File: src/rtl/ctrl_pkg.sv
// Shared definitions for the controller frame parser.
//   - button bit positions inside the 5-bit button state
//   - FSM state type for the frame hunter
//   - default frame start marker
package ctrl_pkg;

  localparam int unsigned BTN_UP     = 0;
  localparam int unsigned BTN_DOWN   = 1;
  localparam int unsigned BTN_LEFT   = 2;
  localparam int unsigned BTN_RIGHT  = 3;
  localparam int unsigned BTN_ACTION = 4;
  localparam int unsigned NUM_BTNS   = 5;

  localparam logic [7:0] SYNC_BYTE_DEFAULT = 8'hA5;

  typedef enum logic [1:0] {
    HUNT     = 2'd0,
    GOT_SYNC = 2'd1,
    GOT_DATA = 2'd2
  } state_t;

  // A DATA byte may only carry button bits; the top three must be clear.
  function automatic logic data_ok(input logic [7:0] data);
    return (data[7:5] == 3'b000);
  endfunction

endpackage

File: src/rtl/ctrl_frame_parser_sat_timer.sv
// sat_timer: clear/enable saturating up-counter.
//   clk, rst_n : clock, asynchronous active-low reset
//   clr        : synchronous clear (wins over en)
//   en         : count one step per cycle while below MAX
//   done       : high while the count sits at MAX
module sat_timer #(
  parameter int unsigned MAX = 8680
) (
  input  logic clk,
  input  logic rst_n,
  input  logic clr,
  input  logic en,
  output logic done
);

  localparam int unsigned W     = $clog2(MAX + 1);
  localparam logic [W-1:0] MAX_V = W'(MAX);

  logic [W-1:0] count;

  assign done = (count == MAX_V);

  always_ff @(posedge clk or negedge rst_n) begin
    if (!rst_n) begin
      count <= '0;
    end else if (clr) begin
      count <= '0;
    end else if (en && !done) begin
      count <= count + W'(1);
    end
  end

endmodule

File: src/rtl/ctrl_frame_parser.sv
// ctrl_frame_parser: decodes 3-byte controller frames (SYNC, DATA, CHK) from
// the UART receiver byte stream into a registered 5-bit button state, which
// drives LED[4:0] at the top level in place of the old raw rx_byte latch.
//   CLK100MHZ   : system clock
//   rst_n       : asynchronous active-low reset
//   rx_byte     : received byte, qualified by rx_dv
//   rx_dv       : one-cycle strobe per received byte
//   buttons     : held button state [0]UP [1]DOWN [2]LEFT [3]RIGHT [4]ACTION
//   pressed     : one-cycle pulse per bit on 0->1 of buttons
//   released    : one-cycle pulse per bit on 1->0 of buttons
//   frame_valid : one-cycle pulse when a frame is accepted
//   frame_err   : one-cycle pulse when a frame is rejected or times out
//   link_up     : high while valid frames keep arriving within LINK_TIMEOUT
// A dead link releases every button rather than freezing the last state.
module ctrl_frame_parser
  import ctrl_pkg::*;
#(
  parameter logic [7:0]  SYNC_BYTE    = SYNC_BYTE_DEFAULT,
  parameter int unsigned BYTE_TIMEOUT = 8680,
  parameter int unsigned LINK_TIMEOUT = 10_000_000
) (
  input  logic                CLK100MHZ,
  input  logic                rst_n,
  input  logic [7:0]          rx_byte,
  input  logic                rx_dv,
  output logic [NUM_BTNS-1:0] buttons,
  output logic [NUM_BTNS-1:0] pressed,
  output logic [NUM_BTNS-1:0] released,
  output logic                frame_valid,
  output logic                frame_err,
  output logic                link_up
);

  state_t              state, state_next;
  logic [7:0]          hold, hold_next;
  logic [NUM_BTNS-1:0] btn_next;
  logic                valid_next, err_next, link_next;

  logic gap_done;
  logic link_done, link_done_q, link_expired;

  // Byte-gap timer only runs inside a frame; holding it clear in HUNT keeps
  // it from carrying a stale saturated value into the next frame.
  sat_timer #(.MAX(BYTE_TIMEOUT)) u_gap_timer (
    .clk   (CLK100MHZ),
    .rst_n (rst_n),
    .clr   (rx_dv || (state == HUNT)),
    .en    (state != HUNT),
    .done  (gap_done)
  );

  sat_timer #(.MAX(LINK_TIMEOUT)) u_link_timer (
    .clk   (CLK100MHZ),
    .rst_n (rst_n),
    .clr   (valid_next),
    .en    (1'b1),
    .done  (link_done)
  );

  // Expiry acts only on the first saturated cycle, not every cycle after.
  assign link_expired = link_done && !link_done_q;

  always_comb begin
    state_next = state;
    hold_next  = hold;
    btn_next   = buttons;
    link_next  = link_up;
    valid_next = 1'b0;
    err_next   = 1'b0;

    unique case (state)
      HUNT: begin
        if (rx_dv && (rx_byte == SYNC_BYTE)) begin
          state_next = GOT_SYNC;
        end
      end

      GOT_SYNC: begin
        if (rx_dv) begin
          if (data_ok(rx_byte)) begin
            hold_next  = rx_byte;
            state_next = GOT_DATA;
          end else begin
            err_next   = 1'b1;
            state_next = (rx_byte == SYNC_BYTE) ? GOT_SYNC : HUNT;
          end
        end else if (gap_done) begin
          err_next   = 1'b1;
          state_next = HUNT;
        end
      end

      GOT_DATA: begin
        if (rx_dv) begin
          if (rx_byte == ~hold) begin
            valid_next = 1'b1;
            btn_next   = hold[NUM_BTNS-1:0];
            link_next  = 1'b1;
            state_next = HUNT;
          end else begin
            err_next   = 1'b1;
            state_next = (rx_byte == SYNC_BYTE) ? GOT_SYNC : HUNT;
          end
        end else if (gap_done) begin
          err_next   = 1'b1;
          state_next = HUNT;
        end
      end

      default: state_next = HUNT;
    endcase

    // A frame accepted in the expiry cycle keeps the link alive.
    if (link_expired && !valid_next) begin
      btn_next  = '0;
      link_next = 1'b0;
    end
  end

  always_ff @(posedge CLK100MHZ or negedge rst_n) begin
    if (!rst_n) begin
      state       <= HUNT;
      hold        <= '0;
      buttons     <= '0;
      pressed     <= '0;
      released    <= '0;
      frame_valid <= 1'b0;
      frame_err   <= 1'b0;
      link_up     <= 1'b0;
      link_done_q <= 1'b0;
    end else begin
      state       <= state_next;
      hold        <= hold_next;
      buttons     <= btn_next;
      pressed     <= btn_next & ~buttons;
      released    <= buttons & ~btn_next;
      frame_valid <= valid_next;
      frame_err   <= err_next;
      link_up     <= link_next;
      link_done_q <= link_done;
    end
  end

endmodule

File: config.mk
export PLATFORM = asap7
export DESIGN_NAME = ctrl_frame_parser
export DESIGN_NICKNAME = d
export VERILOG_FILES = /design/src/rtl/ctrl_pkg.sv /design/src/rtl/ctrl_frame_parser_sat_timer.sv /design/src/rtl/ctrl_frame_parser.sv
export SDC_FILE = /design/constraint.sdc
export NUM_CORES = 1
export LEC_CHECK = 0
export ABC_AREA = 1
export BUFFER_PORTS_ARGS = -buffer_cell BUFx2_ASAP7_75t_R
export CAP_MARGIN = 25
export CELL_PAD_IN_SITES_DETAIL_PLACEMENT = 0
export CELL_PAD_IN_SITES_GLOBAL_PLACEMENT = 1
export CORE_UTILIZATION = 33
export CORNER = TC
export DETAILED_ROUTE_END_ITERATION = 10
export PLACE_DENSITY = 0.61
export SYNTH_ARGS = -nofsm -noshare
export SYNTH_HDL_FRONTEND = slang
export SYNTH_SLANG_ARGS = --single-unit
File: constraint.sdc
# times in ps, capacitances in fF
create_clock -name CLK100MHZ -period 342 [get_ports CLK100MHZ]
set_clock_uncertainty 20 [all_clocks]
set_input_delay 34.2 -clock CLK100MHZ [delete_from_list [all_inputs] [get_ports CLK100MHZ]]
set_output_delay 34.2 -clock CLK100MHZ [all_outputs]
set_load 0.5 [all_outputs]
==> metrics.yaml, run 1 <==
wl_mm: 1.02
stdcell_area_um2: 71.3
crit_slowest_cell: "DFFASRHQNx1"
peakVddDrop_v: 0.00190
fin_util: 0.401
cp_data_arrival_time_ps: 342
power_leakage_nw: 54.9
insertion_delay_ps: 63
fmax_mhz: 3290
grt_pass1_wl_mm: 1.71
status: "complete, no violations"
critPathBufInv: 1
worst_slack_ps: 38.5
fillers: 949
tightest_slew_ps: 94.1
finalHoldViolations: 0
gp_congestion: 0.547
synthTopCellsByArea: "DFFASRHQNx1, NOR2x1, NAND2x1, INVx1, NOR2x2"
async_flop_share: 1.00
period_minus_slack_ps: 304
rsz0062_at_grt: "false"
ys.flop_type: "DFFASRHQNx1"
endpoint_kind: "flop"
tns_ps: 0
drv_cap: 0
setup_viol: 0
drtIter0Drc: 83
num-nets-final: 555
hold_path_class: "primary input to flop"
synth.top_cells.by_count: "DFFASRHQNx1, INVx1, NOR2x1"
cp_top_family: "simple AND/OR/NAND/NOR gates"
worstSetupStartpointType: "flop"
postSynthRegisterBits: 67
overflow: 0
synth_cell_types: 33
dp_hpwl_um: 783
drc_errors: 0
dpl_cell_area_um2: 68.3
synth-seq-area-share: 0.423
cts.sinks: 67
cts_hold_buf: 15
crit_type: "flop to flop"
pre_cts_ws_ps: 37.3
yosysTopAreaCell: "DFFASRHQNx1"
post-synth-top-count-cell: "DFFASRHQNx1"
dieArea_um2: 240
fp.dieW_um: 15.5
ctsResizeCount: 0
firstDrtPassIters: 2
rows: 49
cp_cell_sequence: "NOR2x1 > NAND2x1 > NOR2x1 > NAND2x1 > NOR2x1 > INVx1 > NOR2x1 > OA21x2"
vias: 3664
path_common_cell: "NOR2x1"
max_stage_delay_ps: 71
critPathMaxFanout: 5
chipHeight_um: 15.5
initial_utilization: 0.338
grt_max_degree: 51
root_buffer: "BUFx4"
cts_setup_buffers: 0
core_area_um2: 178
synth_top_area_frac: 0.423
drive_above_1_share: 0.257
ios: 29
cts_made_buffers: 9
ant_nets: 0
cts_tree: "built"
wl_per_cell_um: 1.58
vias_per_cell: 5.66
maxSlewViolCount: 0
io_buffers: 28
netlist_area_um2: 60.1
slew_headroom: 0.706
period_share: 0.888
syn2layout_area_growth_pct: 18.7
h-tree-depth: 3
power_density_nw_per_um2: 5140
multi_input_area_um2: 30.6
required_ps: 380
ys_warn_count: 1
grt_pass1_vias: 3602
syn_area_per_cell_um2: 0.145
grt_util_all_layers: 0.0551
path_clk_slew_ps: 23
seq_area_um2: 25.4
cts.path.max_buffers: 2
p_total_w: 0.000367
netlist_instances: 416
antenna_cells_inserted: 0
[layout make-up]
cell class,instances,area share
clock buffer,14,0.0249
clock inverter,2,0.00225
inverter,66,0.0413
multi-input combinational,273,0.429
sequential,67,0.356
tap,98,0.0401
tie,67,0.0411
timing repair buffer,60,0.0656
[cells in the final DEF, fill, tap and decap left out, drive strengths merged, types with 12 or more instances in the layout]
cell	count
DFFASRHQN	67
NOR3	14
INV	68
XOR2	16
BUF	74
TIEHI	67
AND3	24
AOI21	20
NOR2	69
AO21	14
AND2	12
NAND2	48
[cells by family after synthesis]
group	synth area share
and+or+nand+nor	0.344
buffers and inverters	0.0679
DFF	0.423
AOI/OAI and AO/OA	0.0965
xor gates and xnor gates	0.0686
other	0.000728
[routing by layer]
layer,global-route usage,up-vias,wire [um]
M1,-,1481,-
M2,0.128,2075,454
M3,0.107,80,499
M4,0.0143,28,34
M5,0.0213,0,32
M6,0,0,0
M7,0,-,0
[stage by stage]
| stage | hold WS [ps] | std cells |
|---|---|---|
| floorplan | -6.96 | 482 |
| finish | 1.57 | 647 |
| CTS | 0.434 | 647 |
| global route | 0.619 | 647 |
| detailed placement | 29.9 | 616 |
| global placement | 30.6 | 616 |
[worst reg2reg max path, delay by kind of cell, from the launching register on]
kind / cells / stage delay, ps
buffers and inverters: 1 / 28
flip-flops: 1 / 71
AO/OA/AOI/OAI: 1 / 27
AND/OR/NAND/NOR: 6 / 153
[report_power, final]
group / internal [W] / switching [W]
sequential: 0.000151 / 0.00000110
combinational: 0.0000116 / 0.0000202
clock: 0.0000987 / 0.0000838
[state kept, by name, summed over array words and instances (netlist names)]
register	count
frame_err	1
released	5
frame_valid	1
buttons	5
u_gap_timer.count	14
state	2
hold	8
u_link_timer.count	24
pressed	5
link_done_q	1
link_up	1
[final timing paths]
path / from / end / slack (ps) / cells after the start
worst max-delay path: u_gap_timer.count[1] / u_gap_timer.count[10] / 38 / 8
worst min-delay path: rx_dv / frame_err / 2 / 4
worst max register to register: u_gap_timer.count[1] / u_gap_timer.count[10] / 38 / 8
worst min register to register: link_up / link_up / 38 / 1
max in group asynchronous: rst_n / released[4] / 263 / 4
min in group asynchronous: rst_n / u_gap_timer.count[5] / 2 / 4
Note: power is estimated with default switching activity, not from simulation.
==> run 2, diff against run 1 <==
--- a/config.mk
+++ b/config.mk
@@ -11,4 +11,5 @@
 export CELL_PAD_IN_SITES_DETAIL_PLACEMENT = 0
 export CELL_PAD_IN_SITES_GLOBAL_PLACEMENT = 1
+export CORE_MARGIN = 1.2
 export CORE_UTILIZATION = 33
 export CORNER = TC
==> constraint.sdc (replaced) <==
# times in ps, capacitances in fF
create_clock -name CLK100MHZ -period 342 [get_ports CLK100MHZ]
set_clock_uncertainty 20 [all_clocks]
set_input_delay 85.5 -clock CLK100MHZ [delete_from_list [all_inputs] [get_ports CLK100MHZ]]
set_output_delay 85.5 -clock CLK100MHZ [all_outputs]
set_load 0.5 [all_outputs]
==> run 2 against run 1 <==
Design area down 1.0%. Setup slack lost 4.3 ps. Sequential share of layout area is 0.37 points higher. Critical path depth is the same. Global-route usage is 0.24 points lower. First-iteration DRC count down 51%. Final cell count shrank 2.3%. Critical path type unchanged.
==> metrics.yaml, run 2 (same netlist as run 1, synthesis figures left out) <==
cts.path.max_buffers: 2
period_share: 0.900
drive_above_1_share: 0.236
drtIter0Drc: 41
fillers: 942
power_density_nw_per_um2: 5160
grt_pass1_wl_mm: 1.71
pre_cts_ws_ps: 3.13
crit_slowest_cell: "DFFASRHQNx1"
grt_util_all_layers: 0.0527
io_buffers: 28
m3_usage: 0.105
worst_slack_ps: 34.2
grt_pass1_vias: 3517
overflow: 0
setup_viol: 0
tightest_slew_ps: 157
gp_congestion: 0.548
fmax_mhz: 3250
wl_per_cell_um: 1.60
grt_use_m4: 0.0211
chipHeight_um: 15.9
cts_hold_buf: 0
syn2layout_area_growth_pct: 17.4
drv_cap: 0
top_regs: "u_link_timer.count (24), u_gap_timer.count (14), hold (8)"
rows: 49
ctsResizeCount: 0
vias: 3647
rsz0062_at_grt: "false"
h-tree-depth: 3
critPathMaxFanout: 8
vias_per_cell: 5.77
top_register: "u_link_timer.count"
slew_headroom: 0.508
cts_made_buffers: 9
num-nets-final: 542
power_leakage_nw: 54.8
worstSetupStartpointType: "flop"
max_stage_delay_ps: 79
gr-max-usage-layer: "M2"
cts_setup_buffers: 0
dpl_cell_area_um2: 68.7
ant_nets: 0
stdcell_area_um2: 70.6
endpoint_kind: "flop"
cts_tree: "built"
finalHoldViolations: 0
status: "complete, no violations"
path_common_cell: "NOR2x1"
maxSlewViolCount: 0
reg2reg_slack_ps: 34
firstDrtPassIters: 3
drc_errors: 0
path_clk_slew_ps: 21
ios: 29
largest_reg_flops: 24
crit_type: "flop to flop"
grt_util_m2: 0.119
tns_ps: 0
cp_cell_sequence: "XOR2x2 > NOR2x1 > NAND2x1 > NOR2x2 > BUFx6f > AOI21x1 > NOR2x1 > NOR3x2"
peakVddDrop_v: 0.00198
cts.sinks: 67
initial_utilization: 0.338
root_buffer: "BUFx4"
insertion_delay_ps: 63
fp.dieW_um: 15.9
dieArea_um2: 253
hold_path_class: "primary input to asynchronous set/reset pin"
cp_data_arrival_time_ps: 331
antenna_cells_inserted: 0
core_area_um2: 178
dp_hpwl_um: 780
grt_max_degree: 68
wl_mm: 1.01
mostFrequentLayoutCells: "DFFASRHQNx1, TIEHIx1, INVx1"
timing.hold.ws_ps: 16.1
period_minus_slack_ps: 308
required_ps: 366
==> run 2: worst paths after layout <==
| kind | startpoint | end | cells after the start |
|---|---|---|---|
| setup / recovery | hold[3] | pressed[3] | 8 |
| setup reg to reg | hold[3] | pressed[3] | 8 |
| min in group CLK100MHZ | rx_byte[1] | hold[1] | 2 |
| hold / removal | rst_n | released[3] | 2 |
| hold reg to reg | link_up | link_up | 1 |
| max in group asynchronous | rst_n | hold[7] | 2 |
==> run 2: area by class of cell <==
type	count	area [um2]	area share
Inverter	66	2.95	0.0417
Sequential cell	67	25.4	0.360
Multi-Input combinational cell	273	30.6	0.433
Clock buffer	14	1.88	0.0266
Tie cell	67	2.93	0.0415
Timing Repair Buffer	47	3.99	0.0566
Tap cell	98	2.86	0.0405
==> run 2: routing by layer <==
layer	wire length, um	part of all wire	vias to the layer above
M7	0	0	-
M6	0	0	0
M5	26	0.026	0
M4	51	0.050	26
M3	496	0.49	82
M2	440	0.43	2085
M1	-	-	1454
==> run 2: through the flow <==
step	power (W)	utilization	std cells
floorplan	0.000175	-	482
global placement	0.000187	0.386	618
detailed placement	0.000187	0.386	618
CTS	0.000369	0.397	632
global route	0.000377	0.397	632
finish	0.000364	0.397	632
==> run 2: critical path: cells and delay by family (launching register included) <==
family	cells	cell delay (ps)
xor gates and xnor gates	1	43
buffers and inverters	1	28
AOI/OAI and AO/OA	1	13
and+or+nand+nor	5	103
DFF	1	79
==> run 2: report_power, final <==
part	switching (W)	total [W]	internal, W	leakage (nW)
clock network	0.0000789	0.000182	0.000103	2.47
registers	0.00000147	0.000153	0.000151	11.0
logic	0.0000191	0.0000290	0.00000988	41.4
total	0.0000995	0.000364	0.000264	54.8
==> run 3, diff against run 2 <==
PLACE_DENSITY = default   (was 0.61)
PLACE_DENSITY_LB_ADDON = 0.25   (was default)
==> run 3 against run 2 <==
Critical path depth decreased by 6. Utilization decreased by 0.16 points. Via count decreased by 1.3%. Count of clock-buffer cells in the layout increased by 1. Global-route usage down 0.058 points. Wire length rose by 0.30%. Fmax fell by 0.12%. Sequential share of layout area rose by 0.14 points. Critical path type is now flop to output port. Largest cell class unchanged.
==> metrics.yaml, run 3 (same netlist as run 1, synthesis figures left out) <==
status: "complete, no violations"
tns_ps: 0
power_density_nw_per_um2: 5170
root_buffer: "BUFx4"
wl_per_cell_um: 1.61
drive_above_1_share: 0.233
p_total_w: 0.000364
io_buffers: 28
grt_util_all_layers: 0.0521
cts_made_buffers: 9
path_clk_slew_ps: 21
drc_errors: 0
overflow: 0
rsz0062_at_grt: "false"
fmax_mhz: 3240
mostFrequentLayoutCells: "DFFASRHQNx1, TIEHIx1, INVx1"
vias_per_cell: 5.71
top_regs: "u_link_timer.count (24), u_gap_timer.count (14), hold (8)"
ant_nets: 0
finalHoldViolations: 0
critPathMaxFanout: 4
peakVddDrop_v: 0.00181
dieArea_um2: 253
period_share: 0.901
initial_utilization: 0.338
critPathLaunch: "buttons[3]"
top_register: "u_link_timer.count"
final-instance-count-excl-fill: 630
chipHeight_um: 15.9
insertion_delay_ps: 63
syn2layout_area_growth_pct: 17.0
fin_util: 0.395
gp_congestion: 0.549
drv_cap: 0
cts.sinks: 67
wl_mm: 1.02
r2r-start: "u_link_timer.count[1]"
maxSlewViolCount: 0
cts_tree: "built"
worstSetupStartpointType: "flop"
power_leakage_nw: 54.3
h-tree-depth: 3
ios: 29
endpoint_kind: "output port"
rows: 49
grt_pass1_vias: 3487
tightest_slew_ps: 121
hold_path_class: "primary input to asynchronous set/reset pin"
largest_reg_flops: 24
grt_pass1_wl_mm: 1.68
dp.cells: 615
setup_viol: 0
cts_hold_buf: 0
cp_data_arrival_time_ps: 203
reg2regPathDepth: 6
firstDrtPassIters: 3
period_minus_slack_ps: 308
vias: 3599
core_area_um2: 178
cts_setup_buffers: 0
required_ps: 237
num-nets-final: 539
cts.path.max_buffers: 2
crit_type: "flop to output port"
grt_max_degree: 68
slew_headroom: 0.621
dp_hpwl_um: 773
antenna_cells_inserted: 0
drtIter0Drc: 47
ctsResizeCount: 0
fp.dieW_um: 15.9
run 3: changes by cell type in the layout (fill, tap and decap cells not counted):
| cell | before | now |
|---|---|---|
| BUFx6f | 5 | 4 |
| BUFx3 | 14 | 12 |
| BUFx2 | 28 | 29 |
| BUFx10 | 3 | 2 |
| BUFx8 | 2 | 3 |
run 3: final timing paths:
check,endpoint,slack (ps)
setup reg to reg,u_link_timer.count[18],41
min in group CLK100MHZ,hold[0],31
hold / removal,pressed[3],25
setup / recovery,buttons[3],34
hold reg to reg,link_up,37
max in group asynchronous,u_link_timer.count[4],238
run 3: where the power goes:
group / leakage [nW] / switching, W / total (W) / internal [W]
registers: 11.0 / 0.00000146 / 0.000153 / 0.000151
logic: 40.9 / 0.0000190 / 0.0000283 / 0.00000922
clock network: 2.47 / 0.0000791 / 0.000183 / 0.000103
run 3: stage by stage:
| stage | hold WS, ps | instance area [um2] | setup slack [ps] |
|---|---|---|---|
| final | 25.1 | 70.3 | 33.8 |
| after global routing | 22.3 | 70.3 | 23.6 |
| after CTS | 26.2 | 70.3 | 30.7 |
| after detailed placement | 37.4 | 68.4 | 5.88 |
| after global placement | 37.3 | 68.4 | 7.64 |
| after floorplan | 35.2 | 63.0 | 37.7 |
run 3: worst max-delay path, stage by stage (launching register included):
cell and delay (ps):
DFFASRHQNx1 80, INVx1 33, BUFx2 26
run 3: area by class of cell:
cell class / count / area [um2]
well taps: 98 / 2.86
inverters: 66 / 2.95
fillers: 904 / 108
flip-flops and latches: 67 / 25.4
repair buffers: 44 / 3.67
tie cells: 67 / 2.93
clock buffers: 15 / 1.92
multi-input cells: 273 / 30.6
run 3: routing by layer:
layer	share of wire	up-vias	routed length, um	GRT usage
M1	-	1448	-	-
M2	0.43	2037	437	0.120
M3	0.49	89	495	0.0995
M4	0.054	25	55	0.0222
M5	0.029	0	29	0.0133
M6	0	0	0	0
M7	0	-	0	0
